==> src/rtl/vga_capture.sv <==
// Captures the top-left window of a DE-delimited pixel stream into a 15-bit framebuffer and measures the active resolution.
// Latency: a write strobe follows its qualifying pixel sample by 1 clk; frame results appear 1 clk after the vsync fall.
// No backpressure: the video source is free-running, so every qualifying sample is written unconditionally.
module vga_capture #(
    parameter int CAP_W  = 240,
    parameter int CAP_H  = 160,
    parameter int ADDR_W = 16,
    parameter int EXP_H  = 640,
    parameter int EXP_V  = 480
) (
    input  logic              i_clock50,
    input  logic              i_reset_n,
    input  logic              i_ce25,
    input  logic              i_hsync,
    input  logic              i_vsync,
    input  logic              i_dataEnable,
    input  logic [23:0]       i_RGBchannel,
    output logic              o_wren,
    output logic [ADDR_W-1:0] o_wraddr,
    output logic [14:0]       o_wrdata,
    output logic              o_frameDone,
    output logic              o_locked,
    output logic [9:0]        o_hActive,
    output logic [9:0]        o_vActive,
    output logic              o_error
);

    localparam logic [9:0]        CAP_W_L   = 10'(CAP_W);
    localparam logic [9:0]        CAP_H_L   = 10'(CAP_H);
    localparam logic [9:0]        EXP_H_L   = 10'(EXP_H);
    localparam logic [9:0]        EXP_V_L   = 10'(EXP_V);
    localparam logic [9:0]        CNT_MAX   = 10'd1023;
    localparam logic [ADDR_W-1:0] LINE_STEP = ADDR_W'(CAP_W);

    typedef enum logic [1:0] {
        ST_IDLE   = 2'd0,
        ST_VSYNC  = 2'd1,
        ST_ACTIVE = 2'd2
    } state_t;

    state_t            state;
    logic              prev_vsync;
    logic              prev_de;
    logic [9:0]        x_cnt;
    logic [9:0]        y_cnt;
    logic [9:0]        line_w;
    logic [ADDR_W-1:0] line_base;
    logic [1:0]        match_cnt;

    logic              vs_fall;
    logic              vs_rise;
    logic              de_fall;
    logic              line_end;
    logic [9:0]        y_inc;
    logic [9:0]        y_eof;
    logic [9:0]        w_eof;
    logic              frame_match;
    logic [1:0]        match_nxt;

    // hsync carries no addressing information and the low colour bits are dropped by the 5-bit packing
    logic unused_inputs;
    assign unused_inputs = ^{i_hsync, i_RGBchannel[18:16], i_RGBchannel[10:8], i_RGBchannel[2:0]};

    // Edge detection and end-of-frame figures; a line ending on the vsync-fall sample is folded in first
    always_comb begin
        vs_fall     = prev_vsync & ~i_vsync;
        vs_rise     = ~prev_vsync & i_vsync;
        de_fall     = prev_de & ~i_dataEnable;
        line_end    = (state == ST_ACTIVE) && de_fall;
        y_inc       = (y_cnt == CNT_MAX) ? y_cnt : y_cnt + 10'd1;
        y_eof       = line_end ? y_inc : y_cnt;
        w_eof       = line_end ? x_cnt : line_w;
        frame_match = (y_eof == EXP_V_L) && (w_eof == EXP_H_L);
        match_nxt   = 2'd0;
        if (frame_match) begin
            match_nxt = (match_cnt == 2'd2) ? 2'd2 : match_cnt + 2'd1;
        end
    end

    // Capture FSM: frame sync, pixel write-out, line/frame measurement and lock tracking
    always_ff @(posedge i_clock50 or negedge i_reset_n) begin
        if (!i_reset_n) begin
            state       <= ST_IDLE;
            prev_vsync  <= 1'b1;
            prev_de     <= 1'b0;
            x_cnt       <= '0;
            y_cnt       <= '0;
            line_w      <= '0;
            line_base   <= '0;
            match_cnt   <= '0;
            o_wren      <= 1'b0;
            o_wraddr    <= '0;
            o_wrdata    <= '0;
            o_frameDone <= 1'b0;
            o_locked    <= 1'b0;
            o_hActive   <= '0;
            o_vActive   <= '0;
            o_error     <= 1'b0;
        end else begin
            o_wren      <= 1'b0;
            o_frameDone <= 1'b0;
            if (i_ce25) begin
                prev_vsync <= i_vsync;
                prev_de    <= i_dataEnable;
                if (i_dataEnable && !i_vsync) begin
                    o_error <= 1'b1;
                end
                case (state)
                    ST_IDLE: begin
                        if (vs_fall) begin
                            state     <= ST_VSYNC;
                            x_cnt     <= '0;
                            y_cnt     <= '0;
                            line_base <= '0;
                        end
                    end
                    ST_VSYNC: begin
                        if (vs_rise) begin
                            state <= ST_ACTIVE;
                        end
                    end
                    ST_ACTIVE: begin
                        if (i_dataEnable && i_vsync) begin
                            if ((x_cnt < CAP_W_L) && (y_cnt < CAP_H_L)) begin
                                o_wren   <= 1'b1;
                                o_wraddr <= line_base + ADDR_W'(x_cnt);
                                o_wrdata <= {i_RGBchannel[7:3], i_RGBchannel[15:11], i_RGBchannel[23:19]};
                            end
                            if (x_cnt != CNT_MAX) begin
                                x_cnt <= x_cnt + 10'd1;
                            end
                        end
                        if (de_fall) begin
                            y_cnt  <= y_inc;
                            line_w <= x_cnt;
                            x_cnt  <= '0;
                            if (y_cnt < CAP_H_L) begin
                                line_base <= line_base + LINE_STEP;
                            end
                        end
                        // frame end overrides the line-end counter updates made above
                        if (vs_fall) begin
                            state       <= ST_VSYNC;
                            o_vActive   <= y_eof;
                            o_hActive   <= w_eof;
                            o_frameDone <= 1'b1;
                            match_cnt   <= match_nxt;
                            o_locked    <= (match_nxt == 2'd2);
                            x_cnt       <= '0;
                            y_cnt       <= '0;
                            line_base   <= '0;
                        end
                    end
                    default: state <= ST_IDLE;
                endcase
            end
        end
    end

endmodule

==> config.mk <==
export PLATFORM = asap7
export DESIGN_NAME = vga_capture
export DESIGN_NICKNAME = d
export VERILOG_FILES = /design/src/rtl/vga_capture.sv
export SDC_FILE = /design/constraint.sdc
export NUM_CORES = 1
export LEC_CHECK = 0
export ABC_AREA = 1
export BUFFER_PORTS_ARGS = -buffer_cell BUFx2_ASAP7_75t_R
export CORE_UTILIZATION = 40
export CORNER = TC
export CTS_BUF_LIST = BUFx8_ASAP7_75t_R BUFx16f_ASAP7_75t_R
export DETAILED_ROUTE_END_ITERATION = 8
export SYNTH_ARGS = -nofsm -noshare
export SYNTH_HDL_FRONTEND = slang
export SYNTH_SLANG_ARGS = --single-unit
==> constraint.sdc <==
# times in ps, capacitances in fF
create_clock -name i_clock50 -period 765 [get_ports i_clock50]
set_input_delay 38.25 -clock i_clock50 [delete_from_list [all_inputs] [get_ports i_clock50]]
set_output_delay 38.25 -clock i_clock50 [all_outputs]
set_load 5 [all_outputs]
==> key figures, run 1 <==
STA
  • RSZ-0062 raised after global routing: no
  • Hold_ws: 2.44 ps
  • Final Hold Viols: 0
  • Fin. max-slew vios: 0
  • Post-layout min period: 468 ps
  • Final period utilization: 0.611
  • Slew HR: 0.209
  • Clk_skew: 3.90 ps
  • Fmax: approximately 2.1 GHz
  • Measured slew at the worst slew-check pin: between 200 and 300 ps
  • Setup-failing EPs final: 0
  • Setup_tns: 0 ps

Route
  • Vias: between 5000 and 6000
  • Routed length on M2: between 600 and 700 um
  • DRT iter0 DRCs: 99
  • DRC viols: 0
  • Routed M4 length: 85 um
  • Routed wl M3: roughly 770 um
  • Antenna viol nets, final: 0
  • Number of vias per cell: a little over 6
  • Final wirelength: 1.53 mm
  • WL/cell: approximately 1.7 um
  • First-pass DRT Iterations: 3

Clock tree
  • CTS Buffer Depth: 2
  • Clock latency on the worst-skew pair: between 50 and 60 ps
  • Clock transition at path regs: just under 20 ps
  • Clock root buffer: BUFx8
  • Htree depth: 3
  • CTS tree: built
  • Clk sinks: 102
  • Postcts setup bufs: 0
  • TritonCTS Buffers: 9

Logic synthesis
  • Main combinational cell family by area after synthesis: simple AND/OR/NAND/NOR gates
  • Yosys warns: 1
  • Compound-Gate Fraction of Synth Area: 0.187
  • Adder-cell share of the synthesized area: 0.00465
  • Syn Inst Count: slightly above 600
  • Syn Std Cell Area: about 85 um2
  • Flops & latches, synth: between 100 and 150
  • XOR/XNOR Fraction of Synth Area: 0.0398
  • Syn avg cell area: about 0.14 um2
  • Yosys cell types: 33
  • Sequential share of the synthesized area: 0.457
  • Simple-Gate Fraction of Synth Area: 0.227

Floorplanning
  • I/O Pins: 85
  • Row count: 53
  • CORE AREA: 207 um2
  • Chip Width: approximately 17 um
  • Die area: ~270 um2
  • Die H: about 17 um
  • Starting Density: 0.408

Finish
  • Diodes inserted: 0
  • Seq. cell area: 38.7 um2
  • Fillers: about 1100
  • Multi-input gate area: around 39 um2
  • Layout Nets: ~830
  • Area added between synthesis and finish: 17.7%
  • Share of layout cells above drive strength 1: 0.214

Worst setup path
  • RR Endpoint: line_w[3]
  • Worst EP required: around 800 ps
  • Kind of critical path: flop to flop
  • Crit Path Max Fanout: 23
  • Crit path launch: state[0]
  • Worst setup path end: line_w[3]
  • Data arrival time of the critical path: about 510 ps
  • Startpoint Class: flop
  • Crit Reg-Reg Startpoint: state[0]
  • Crit. End Element: flop
  • R2r worst-path depth: 4
  • R2R Setup Slk: slightly below 300 ps

Pwr
  • Pwr dens: 6670 nW/um2
  • VDD IR max: between 2000 and 2500 uV
  • Static leakage: 65.4 nW

GRT
  • Largest net degree at the start of global routing: between 70 and 80
  • Number of global-route vias before repair: 5308
  • Overall Global Routing Usage: 0.0694
  • First-pass GRT wire length: 2.54 mm
  • Remaining global-route overflow: 0

Job
  • Max-cap violations: 0

Placed design
  • Gpl congestion: 0.544
  • Post-DP HPWL: roughly 1.2 mm
  • PortBufs: 74

Outcome
  • Run status: finished, final reports clean

Min path
  • Hold Path Depth: 2
  • Tightest Hold Check Type: primary input to flop
[cells in the mapped netlist]
cell         number  area share
INVx1           117       0.061
DFFASRHQNx1     102        0.46
NOR2x1          100        0.10
AO21x1           73       0.076
NAND2x1          46       0.048
OAI21x1          24       0.033
XOR2x2           18       0.034
AOI21x1          17       0.023
BUFx2            17       0.015
OA21x2           17       0.021
AO22x1           13       0.020
AND2x2           12       0.012
AND3x1           10       0.010
NAND3x1          10       0.019
OR3x1             7      0.0072
OAI22x1           6       0.010
NAND2x2           5      0.0086
BUFx3             4      0.0041
NOR3x1            4      0.0076
MAJx2             3      0.0047
NOR2x2            3      0.0052
XNOR2x2           3      0.0057
INVx2             2      0.0014
AND2x4            1      0.0017
AND3x2            1      0.0012
AND4x1            1      0.0012
AO21x2            1      0.0012
AO221x1           1      0.0017
BUFx6f            1      0.0017
INVx5             1      0.0012
OA211x2           1      0.0014
OR5x1             1      0.0014
TIEHIx1           1     0.00052
[critical path: stages (launching register included)]
cell and delay [ps]:
DFFASRHQNx1 86, NAND2x2 46, NOR2x1 109, NAND2x1 149, OA21x2 48
[how the worst min path moves through the flow]
stage                startpoint  slack, ps             to
4_1_cts         i_RGBchannel[4]        0.2   o_wrdata[11]
3_3_place_gp          i_reset_n         56  line_base[11]
5_1_grt         i_RGBchannel[6]        0.5   o_wrdata[13]
2_1_floorplan         i_reset_n         12     prev_vsync
3_5_place_dp          i_reset_n         56  line_base[11]
6_report       i_RGBchannel[22]          2    o_wrdata[3]
[kinds of logic (layout without fill, tap and decap cells)]
family                     count (synthesis)  count (layout)
xor gates and xnor gates                  21              21
AOI/OAI and AO/OA                        153             153
DFF                                      102             102
and+or+nand+nor                          201             201
buffers and inverters                    142             226
other                                      1             102
adders and majority gates                  3               3
[power breakdown]
group          internal [mW]  switching (mW)  total [mW]
clock network         0.0447          0.0582       0.103
logic                  0.127           0.186       0.313
registers              0.205          0.0429       0.247
[what timing repair did]
item,in CTS,in global routing
hold buffers,8,5
endpoints found under the hold margin,38,5
gates resized for setup,0,0
[registers in the layout, summed over array words and instances, names as in the netlist, 2 cells and up]
register and flops:
o_vActive 10, o_wrdata 15, x_cnt 10, y_cnt 10
state 2, line_base 12, o_wraddr 16, o_hActive 10
line_w 10
[cell type report]
type / count / area share
multi-input cells: 378 / 0.390
clock buffers: 9 / 0.0158
well taps: 106 / 0.0310
repair buffers: 90 / 0.0665
clock inverters: 7 / 0.0101
tie cells: 102 / 0.0448
inverters: 120 / 0.0536
flip-flops and latches: 102 / 0.388
[routing by layer]
layer / share of wire / vias up / GRT usage
M7: 0 / - / 0
M6: 0 / 0 / 0
M5: 0.029 / 0 / 0.0186
M4: 0.055 / 65 / 0.0163
M3: 0.50 / 225 / 0.137
M2: 0.42 / 3114 / 0.168
M1: - / 2202 / -
[per-stage QoR]
stage	cell area, um2	total power, mW	util	setup WS [ps]	cells
2_1_floorplan	89.0	0.504	-	426	724
3_3_place_gp	96.0	0.562	0.464	307	885
3_5_place_dp	96.0	0.566	0.464	298	885
4_1_cts	99.2	0.668	0.479	299	909
5_1_grt	99.6	0.689	0.481	270	914
6_report	99.6	0.664	0.481	297	914
[placed cells by master (no fill, tap or decap), types with 9 or more instances in the layout]
master	instances
TIEHIx1	102
NAND2x1	46
OA21x2	17
AO22x1	13
XOR2x2	18
AND3x1	10
NAND3x1	10
AO21x1	73
INVx1	118
BUFx8	9
AND2x2	12
AOI21x1	17
NOR2x1	100
BUFx2	86
DFFASRHQNx1	102
OAI21x1	24
(Power assumes the default switching activity.)
==> run 2: changes to the inputs <==
==> constraint.sdc (replaced) <==
# times in ps, capacitances in fF
create_clock -name i_clock50 -period 440 [get_ports i_clock50]
set_input_delay 22 -clock i_clock50 [delete_from_list [all_inputs] [get_ports i_clock50]]
set_output_delay 22 -clock i_clock50 [all_outputs]
set_load 5 [all_outputs]
==> run 2 against run 1 <==
  * The run now ends with hold timing unresolved
  * Largest cell class unchanged
  * Design area increased by 1.3%
  * Maximum frequency increased by 25%
  * Worst setup slack got worse by 230 ps
==> key figures, run 2 (same netlist as run 1, synthesis figures left out) <==
Pwr
  • Pwr dens: 11600 nW/um2 (was 6670 nW/um2)
  • Pwr Total: 1.17 mW (was 664 uW)
  • VDD IR max: 3030 uV (was 2070 uV)
  • Static leakage: 67.7 nW (was 65.4 nW)

Finish
  • Top flop regs: o_wraddr (16), o_wrdata (15), line_base (12) (unchanged)
  • Area added between synthesis and finish: 19.2% (was 17.7%)
  • Commonest non-fill, non-tap cell in the layout: INVx1 (unchanged)
  • Share of layout cells above drive strength 1: 0.231 (was 0.214)
  • Commonest cells after routing, fill and taps aside: INVx1, DFFASRHQNx1, TIEHIx1 (unchanged)
  • Layout Nets: 851 (was 833)
  • Diodes inserted: 0 (unchanged)
  • Fillers: 1104 (was 1119)
  • Multi-input gate area: 38.8 um2 (unchanged)
  • Largest Register: o_wraddr (unchanged)
  • Max reg flops: 16 (unchanged)
  • Seq. cell area: 38.7 um2 (unchanged)

Route
  • First-pass DRT Iterations: 3 (unchanged)
  • WL/cell: 1.66 um (was 1.68 um)
  • Antenna viol nets, final: 0 (unchanged)
  • Number of vias per cell: 6.10 (was 6.13)
  • Vias: 5685 (was 5606)
  • DRC viols: 0 (unchanged)
  • DRT iter0 DRCs: 127 (was 99)
  • Final wirelength: 1.55 mm (was 1.53 mm)

STA
  • Post-layout min period: 374 ps (was 468 ps)
  • Fin. max-slew vios: 0 (unchanged)
  • Final period utilization: 0.850 (was 0.611)
  • Setup-failing EPs final: 0 (unchanged)
  • Setup_tns: 0 ps (unchanged)
  • RSZ-0062 raised after global routing: no (unchanged)
  • Final Hold Viols: 1 (was 0)
  • Slew HR: 0.340 (was 0.209)
  • Clk_skew: 4.23 ps (was 3.90 ps)
  • Measured slew at the worst slew-check pin: 211 ps (was 253 ps)
  • Fmax: 2.68 GHz (was 2.14 GHz)
  • Hold_ws: -0.644 ps (was 2.44 ps)

Worst setup path
  • Crit. End Element: flop (unchanged)
  • Cell family with most CP delay: simple AND/OR/NAND/NOR gates (unchanged)
  • Crit Path Max Fanout: 13 (was 23)
  • Kind of critical path: flop to flop (unchanged)
  • R2r worst-path depth: 10 (was 4)
  • R2R Setup Slk: 66 ps (was 297 ps)
  • CP Cell Sequence: NOR2x2 > INVx5 > AND3x2 > INVx2 > NAND2x2 > OAI21x1 > NAND2x2 > NOR2x2 > OAI22x1 > NOR2x2 (was NAND2x2 > NOR2x1 > NAND2x1 > OA21x2)
  • Slowest CP cell: DFFASRHQNx1 (was NAND2x1)
  • CP most frequent cell: NOR2x2
  • Crit Reg-Reg Startpoint: prev_de (was state[0])
  • Worst EP required: 491 ps (was 803 ps)
  • Data arrival time of the critical path: 425 ps (was 506 ps)
  • RR Endpoint: line_base[12] (was line_w[3])
  • Peak per-stage delay on the critical path: 69 ps (was 149 ps)
  • CP Buf/Inv Count: 2 (was 0)
  • Startpoint Class: flop (unchanged)

Placed design
  • Post-DP HPWL: 1.18 mm (was 1.16 mm)
  • Gpl congestion: 0.548 (was 0.544)
  • PortBufs: 74 (unchanged)

Clock tree
  • Clk sinks: 102 (unchanged)
  • Htree depth: 3 (unchanged)
  • Post-CTS sizing: 0 (unchanged)
  • CTS Buffer Depth: 2 (unchanged)
  • TritonCTS Buffers: 9 (unchanged)
  • Clock latency on the worst-skew pair: 57 ps (was 56 ps)
  • CTS tree: built (unchanged)
  • Clock transition at path regs: 20 ps (about the same)
  • Clock root buffer: BUFx8 (unchanged)

GRT
  • Largest net degree at the start of global routing: 59 (was 71)
  • Number of global-route vias before repair: 5501 (was 5308)
  • Remaining global-route overflow: 0 (unchanged)
  • First-pass GRT wire length: 2.58 mm (was 2.54 mm)
  • Overall Global Routing Usage: 0.0706 (was 0.0694)

Floorplanning
  • Row count: 53 (unchanged)
  • Die H: 16.5 um (unchanged)
  • Die area: 274 um2 (unchanged)
  • Chip Width: 16.5 um (unchanged)
  • Starting Density: 0.408 (unchanged)
  • CORE AREA: 207 um2 (unchanged)
  • I/O Pins: 85 (unchanged)

Min path
  • Tightest Hold Check Type: primary input to asynchronous set/reset pin (was primary input to flop)

Outcome
  • Run status: finished, violations left (was finished, final reports clean)
  • Violated checks: hold timing

Job
  • Max-cap violations: 0 (unchanged)
[run 2: how the worst max path moves through the flow]
stage	start	endpoint	cells after the start
after floorplan	state[0]	line_base[12]	10
after global placement	state[0]	line_base[6]	9
after detailed placement	state[0]	line_base[6]	9
after CTS	state[0]	line_base[12]	9
after global routing	prev_de	line_base[12]	10
final	prev_de	line_base[12]	10
[run 2: timing repair]
| item | 4_1_cts | 5_1_grt |
|---|---|---|
| setup buffers | 0 | 0 |
| endpoints found under the hold margin | 28 | 5 |
| hold buffers | 20 | 5 |
[run 2: final cells by class]
cell class              count  area share
tie cells                 102      0.0443
clock inverters             5     0.00405
well taps                 106      0.0307
repair buffers            108      0.0807
inverters                 120      0.0529
clock buffers              11      0.0191
multi-input cells         378       0.385
flip-flops and latches    102       0.384
[run 2: worst reg2reg max path: cells and delay by family (launching register included)]
kind                   cells  stage delay, ps
and+or+nand+nor            6             186
buffers and inverters      2              40
AOI/OAI and AO/OA          2              73
DFF                        1              69
[run 2: metal layers]
metal,global-route usage,routed length [um]
M2,0.167,643
M3,0.142,776
M4,0.0156,78
M5,0.0208,48
M6,0,0
M7,0,0
[run 2: power breakdown]
part / switching [mW] / leakage, nW / internal (mW)
clock network: 0.0961 / 3.09 / 0.0903
registers: 0.0714 / 16.2 / 0.356
logic: 0.329 / 48.4 / 0.226
[run 2: per-stage QoR]
| stage | std cells | utilization | hold slack [ps] | worst slack (ps) | instance area (um2) |
|---|---|---|---|---|---|
| finish | 932 | 0.487 | -0.644 | 66.2 | 101 |
| global route | 932 | 0.487 | 0.0374 | 51.6 | 101 |
| CTS | 927 | 0.485 | 0.167 | 68.3 | 100 |
| detailed placement | 891 | 0.467 | 46.9 | 67.6 | 96.7 |
| global placement | 891 | 0.467 | 46.8 | 73.4 | 96.7 |
| floorplan | 724 | - | -4.67 | 101 | 89.0 |
==> run 3: changes to the inputs <==
--- a/config.mk
+++ b/config.mk
@@ -5,7 +5,7 @@
 export SDC_FILE = /design/constraint.sdc
 export NUM_CORES = 1
 export LEC_CHECK = 0
-export ABC_AREA = 1
+export ABC_AREA = 0
 export BUFFER_PORTS_ARGS = -buffer_cell BUFx2_ASAP7_75t_R
 export CORE_UTILIZATION = 40
 export CORNER = TC
==> constraint.sdc (replaced) <==
# times in ps, capacitances in fF
create_clock -name i_clock50 -period 390 [get_ports i_clock50]
set_input_delay 19.5 -clock i_clock50 [delete_from_list [all_inputs] [get_ports i_clock50]]
set_output_delay 19.5 -clock i_clock50 [all_outputs]
set_load 5 [all_outputs]
==> run 3 against run 2 <==
  * The run now ends clean
  * Sequential power up 18%
  * Synthesized area up 1.8%
  * Sequential cell count unchanged
  * Hold slack better by 1.4 ps
  * Die area up 1.6%
  * Sequential share of layout area down 0.17 points
  * Cell count down 2.6%
  * Largest cell class unchanged
  * Via count up 7.7%
  * Highest routed layer unchanged
  * Worst setup slack worse by 28 ps
  * Clock power up 13%
==> key figures, run 3 <==
Outcome
  • Run status: finished, final reports clean (was finished, violations left)

Worst setup path
  • Crit Path Max Fanout: 10 (was 13)
  • Data arrival time of the critical path: 392 ps (was 425 ps)
  • Worst EP required: 431 ps (was 491 ps)
  • Cell family with most CP delay: simple AND/OR/NAND/NOR gates (unchanged)
  • CP Buf/Inv Count: 0 (was 2)
  • Peak per-stage delay on the critical path: 83 ps (was 69 ps)
  • Crit. End Element: flop (unchanged)
  • Startpoint Class: flop (unchanged)
  • CP Cell Sequence: OR2x2 > OR3x1 > OA31x2 > OR5x1 > XOR2x2 > AND2x2 (was NOR2x2 > INVx5 > AND3x2 > INVx2 > NAND2x2 > OAI21x1 > NAND2x2 > NOR2x2 > OAI22x1 > NOR2x2)
  • Kind of critical path: flop to flop (unchanged)
  • Slowest CP cell: OR5x1 (was DFFASRHQNx1)

Route
  • DRT iter0 DRCs: 177 (was 127)
  • First-pass DRT Iterations: 4 (was 3)
  • Antenna viol nets, final: 0 (unchanged)
  • Final wirelength: 1.66 mm (was 1.55 mm)
  • Routed M4 length: 100 um (was 78 um)
  • WL/cell: 1.83 um (was 1.66 um)
  • Vias: 6123 (was 5685)
  • DRC viols: 0 (unchanged)
  • Number of vias per cell: 6.74 (was 6.10)
  • Routed wl M3: 839 um (was 776 um)
  • Routed length on M2: 670 um (was 643 um)

Finish
  • Final core utilization: 0.475 (was 0.487)
  • Fillers: 1132 (was 1104)
  • Diodes inserted: 0 (unchanged)
  • Largest Register: o_wraddr (unchanged)
  • Share of layout cells above drive strength 1: 0.355 (was 0.231)
  • Layout Nets: 825 (was 851)
  • Design area: 101 um2 (about the same)
  • Commonest cells after routing, fill and taps aside: DFFASRHQNx1, TIEHIx1, BUFx2 (was INVx1, DFFASRHQNx1, TIEHIx1)
  • Non-filler instance count after layout: 908 (was 932)
  • Max reg flops: 16 (unchanged)
  • Top flop regs: o_wraddr (16), o_wrdata (15), line_base (12) (unchanged)
  • Area added between synthesis and finish: 17.6% (was 19.2%)

Logic synthesis
  • Cell taking the most area after synthesis: DFFASRHQNx1 (unchanged)
  • Sequential share of the synthesized area: 0.449 (was 0.457)
  • Syn Std Cell Area: 86.1 um2 (was 84.6 um2)
  • Yosys cell types: 43 (was 33)
  • Syn Inst Count: 610 (was 623)
  • Ys async rst share: 1.00 (unchanged)
  • Synth top cells by count: DFFASRHQNx1, INVx1, AO21x1 (was INVx1, DFFASRHQNx1, NOR2x1)
  • Synth area leaders: DFFASRHQNx1, AO21x1, AND2x2, INVx1, OA21x2 (was DFFASRHQNx1, NOR2x1, AO21x1, INVx1, NAND2x1)
  • Flops & latches, synth: 102 (unchanged)
  • Syn avg cell area: 0.141 um2 (was 0.136 um2)
  • Main flop type after synthesis: DFFASRHQNx1 (unchanged)
  • Yosys warns: 1 (unchanged)
  • Most common cell in the netlist: DFFASRHQNx1 (was INVx1)
  • Post-synth top area share: 0.449 (was 0.457)

GRT
  • First-pass GRT wire length: 2.76 mm (was 2.58 mm)
  • Number of global-route vias before repair: 5808 (was 5501)
  • Remaining global-route overflow: 0 (unchanged)
  • Largest net degree at the start of global routing: 60 (was 59)
  • Overall Global Routing Usage: 0.0744 (was 0.0706)

Clock tree
  • Clk sinks: 102 (unchanged)
  • Clock transition at path regs: 19 ps (was 20 ps)
  • Clock root buffer: BUFx8 (unchanged)
  • Clock latency on the worst-skew pair: 56 ps (was 57 ps)
  • Postcts setup bufs: 0 (unchanged)
  • CTS tree: built (unchanged)
  • TritonCTS Buffers: 9 (unchanged)
  • Htree depth: 3 (unchanged)
  • CTS Buffer Depth: 2 (unchanged)

Placed design
  • Total placed cells including tap cells: 870 (was 891)
  • Post-Place Cell Area: 97.3 um2 (was 96.7 um2)
  • Post-DP HPWL: 1.21 mm (was 1.18 mm)
  • PortBufs: 74 (unchanged)
  • Gpl congestion: 0.540 (was 0.548)
  • Setup Slack @ Placement: 41.6 ps (was 67.6 ps)

Pwr
  • Pwr Total: 1.30 mW (was 1.17 mW)
  • Static leakage: 75.9 nW (was 67.7 nW)
  • Pwr dens: 12900 nW/um2 (was 11600 nW/um2)
  • VDD IR max: 3390 uV (was 3030 uV)

STA
  • Final Hold Viols: 0 (was 1)
  • Setup-failing EPs final: 0 (unchanged)
  • RSZ-0062 raised after global routing: no (unchanged)
  • Measured slew at the worst slew-check pin: 156 ps (was 211 ps)
  • Clk_skew: 3.73 ps (was 4.23 ps)
  • Hold_ws: 0.782 ps (was -0.644 ps)
  • Slew HR: 0.513 (was 0.340)
  • Setup_tns: 0 ps (unchanged)
  • Post-layout min period: 352 ps (was 374 ps)
  • Fmax: 2.84 GHz (was 2.68 GHz)
  • Fin. max-slew vios: 0 (unchanged)
  • Final period utilization: 0.901 (was 0.850)
  • Final worst slack: 38.5 ps (was 66.2 ps)

Floorplanning
  • CORE AREA: 213 um2 (was 207 um2)
  • Die H: 16.7 um (was 16.5 um)
  • I/O Pins: 85 (unchanged)
  • Die area: 278 um2 (was 274 um2)
  • Starting Density: 0.404 (was 0.408)
  • Row count: 54 (was 53)
  • Chip Width: 16.7 um (was 16.5 um)

Job
  • Max-cap violations: 0 (unchanged)

Min path
  • Tightest Hold Check Type: primary input to flop (was primary input to asynchronous set/reset pin)
## run 3: changes by cell type after synthesis, moves of 18 or more
cell	before	now
AND2x2	12	45
AO21x1	73	55
OR2x2	0	18
NOR2x1	100	10
OR3x1	7	26
INVx1	117	86
## run 3: where the power goes
group	internal, mW	switching (mW)	leakage [nW]
registers	0.410	0.0931	16.3
clock network	0.101	0.108	3.06
logic	0.267	0.322	56.6
total	0.779	0.523	75.9
## run 3: timing repair
item | 4_1_cts | 5_1_grt
hold buffers | 22 | 0
resized for setup | 0 | 0
endpoints found under the hold margin | 59 | 0
## run 3: kinds of logic (layout without fill, tap and decap cells)
group / Yosys count / in the layout / share of synthesized area
other: 1 / 102 / 0.000508
DFF: 102 / 102 / 0.449
AOI/OAI and AO/OA: 163 / 163 / 0.219
and+or+nand+nor: 193 / 193 / 0.208
buffers and inverters: 131 / 220 / 0.0872
xor gates and xnor gates: 18 / 18 / 0.0335
adders and majority gates: 2 / 2 / 0.00305
## run 3: layout make-up
cell class | instances | area, um2 | share of cell area
tap | 108 | 3.15 | 0.0311
sequential | 102 | 38.7 | 0.382
tie | 102 | 4.46 | 0.0441
clock inverter | 5 | 0.394 | 0.00389
inverter | 87 | 3.82 | 0.0377
multi-input combinational | 376 | 39.9 | 0.394
timing repair buffer | 117 | 8.97 | 0.0886
clock buffer | 11 | 1.92 | 0.0190
## run 3: routing by layer
layer  vias up  track usage  share of wire
M1        2319            -              -
M2        3458        0.172           0.40
M3         277        0.154           0.51
M4          69       0.0163          0.060
M5           0       0.0190          0.030
M6           0            0              0
M7           -            0              0
## run 3: worst min-delay path: stages
cell and delay, ps:
BUFx2 19, NAND2x1 21, OAI21x1 12
## run 3: path summary, 6_finish.rpt
kind | start | to | slack (ps) | cells past startpoint
hold / removal | i_dataEnable | o_error | 0.8 | 3
setup reg to reg | prev_vsync | line_base[11] | 38 | 6
min in group asynchronous | i_reset_n | o_wrdata[10] | 4 | 3
hold reg to reg | o_error | o_error | 56 | 1
setup / recovery | prev_vsync | line_base[11] | 38 | 6
max in group asynchronous | i_reset_n | o_vActive[0] | 290 | 4
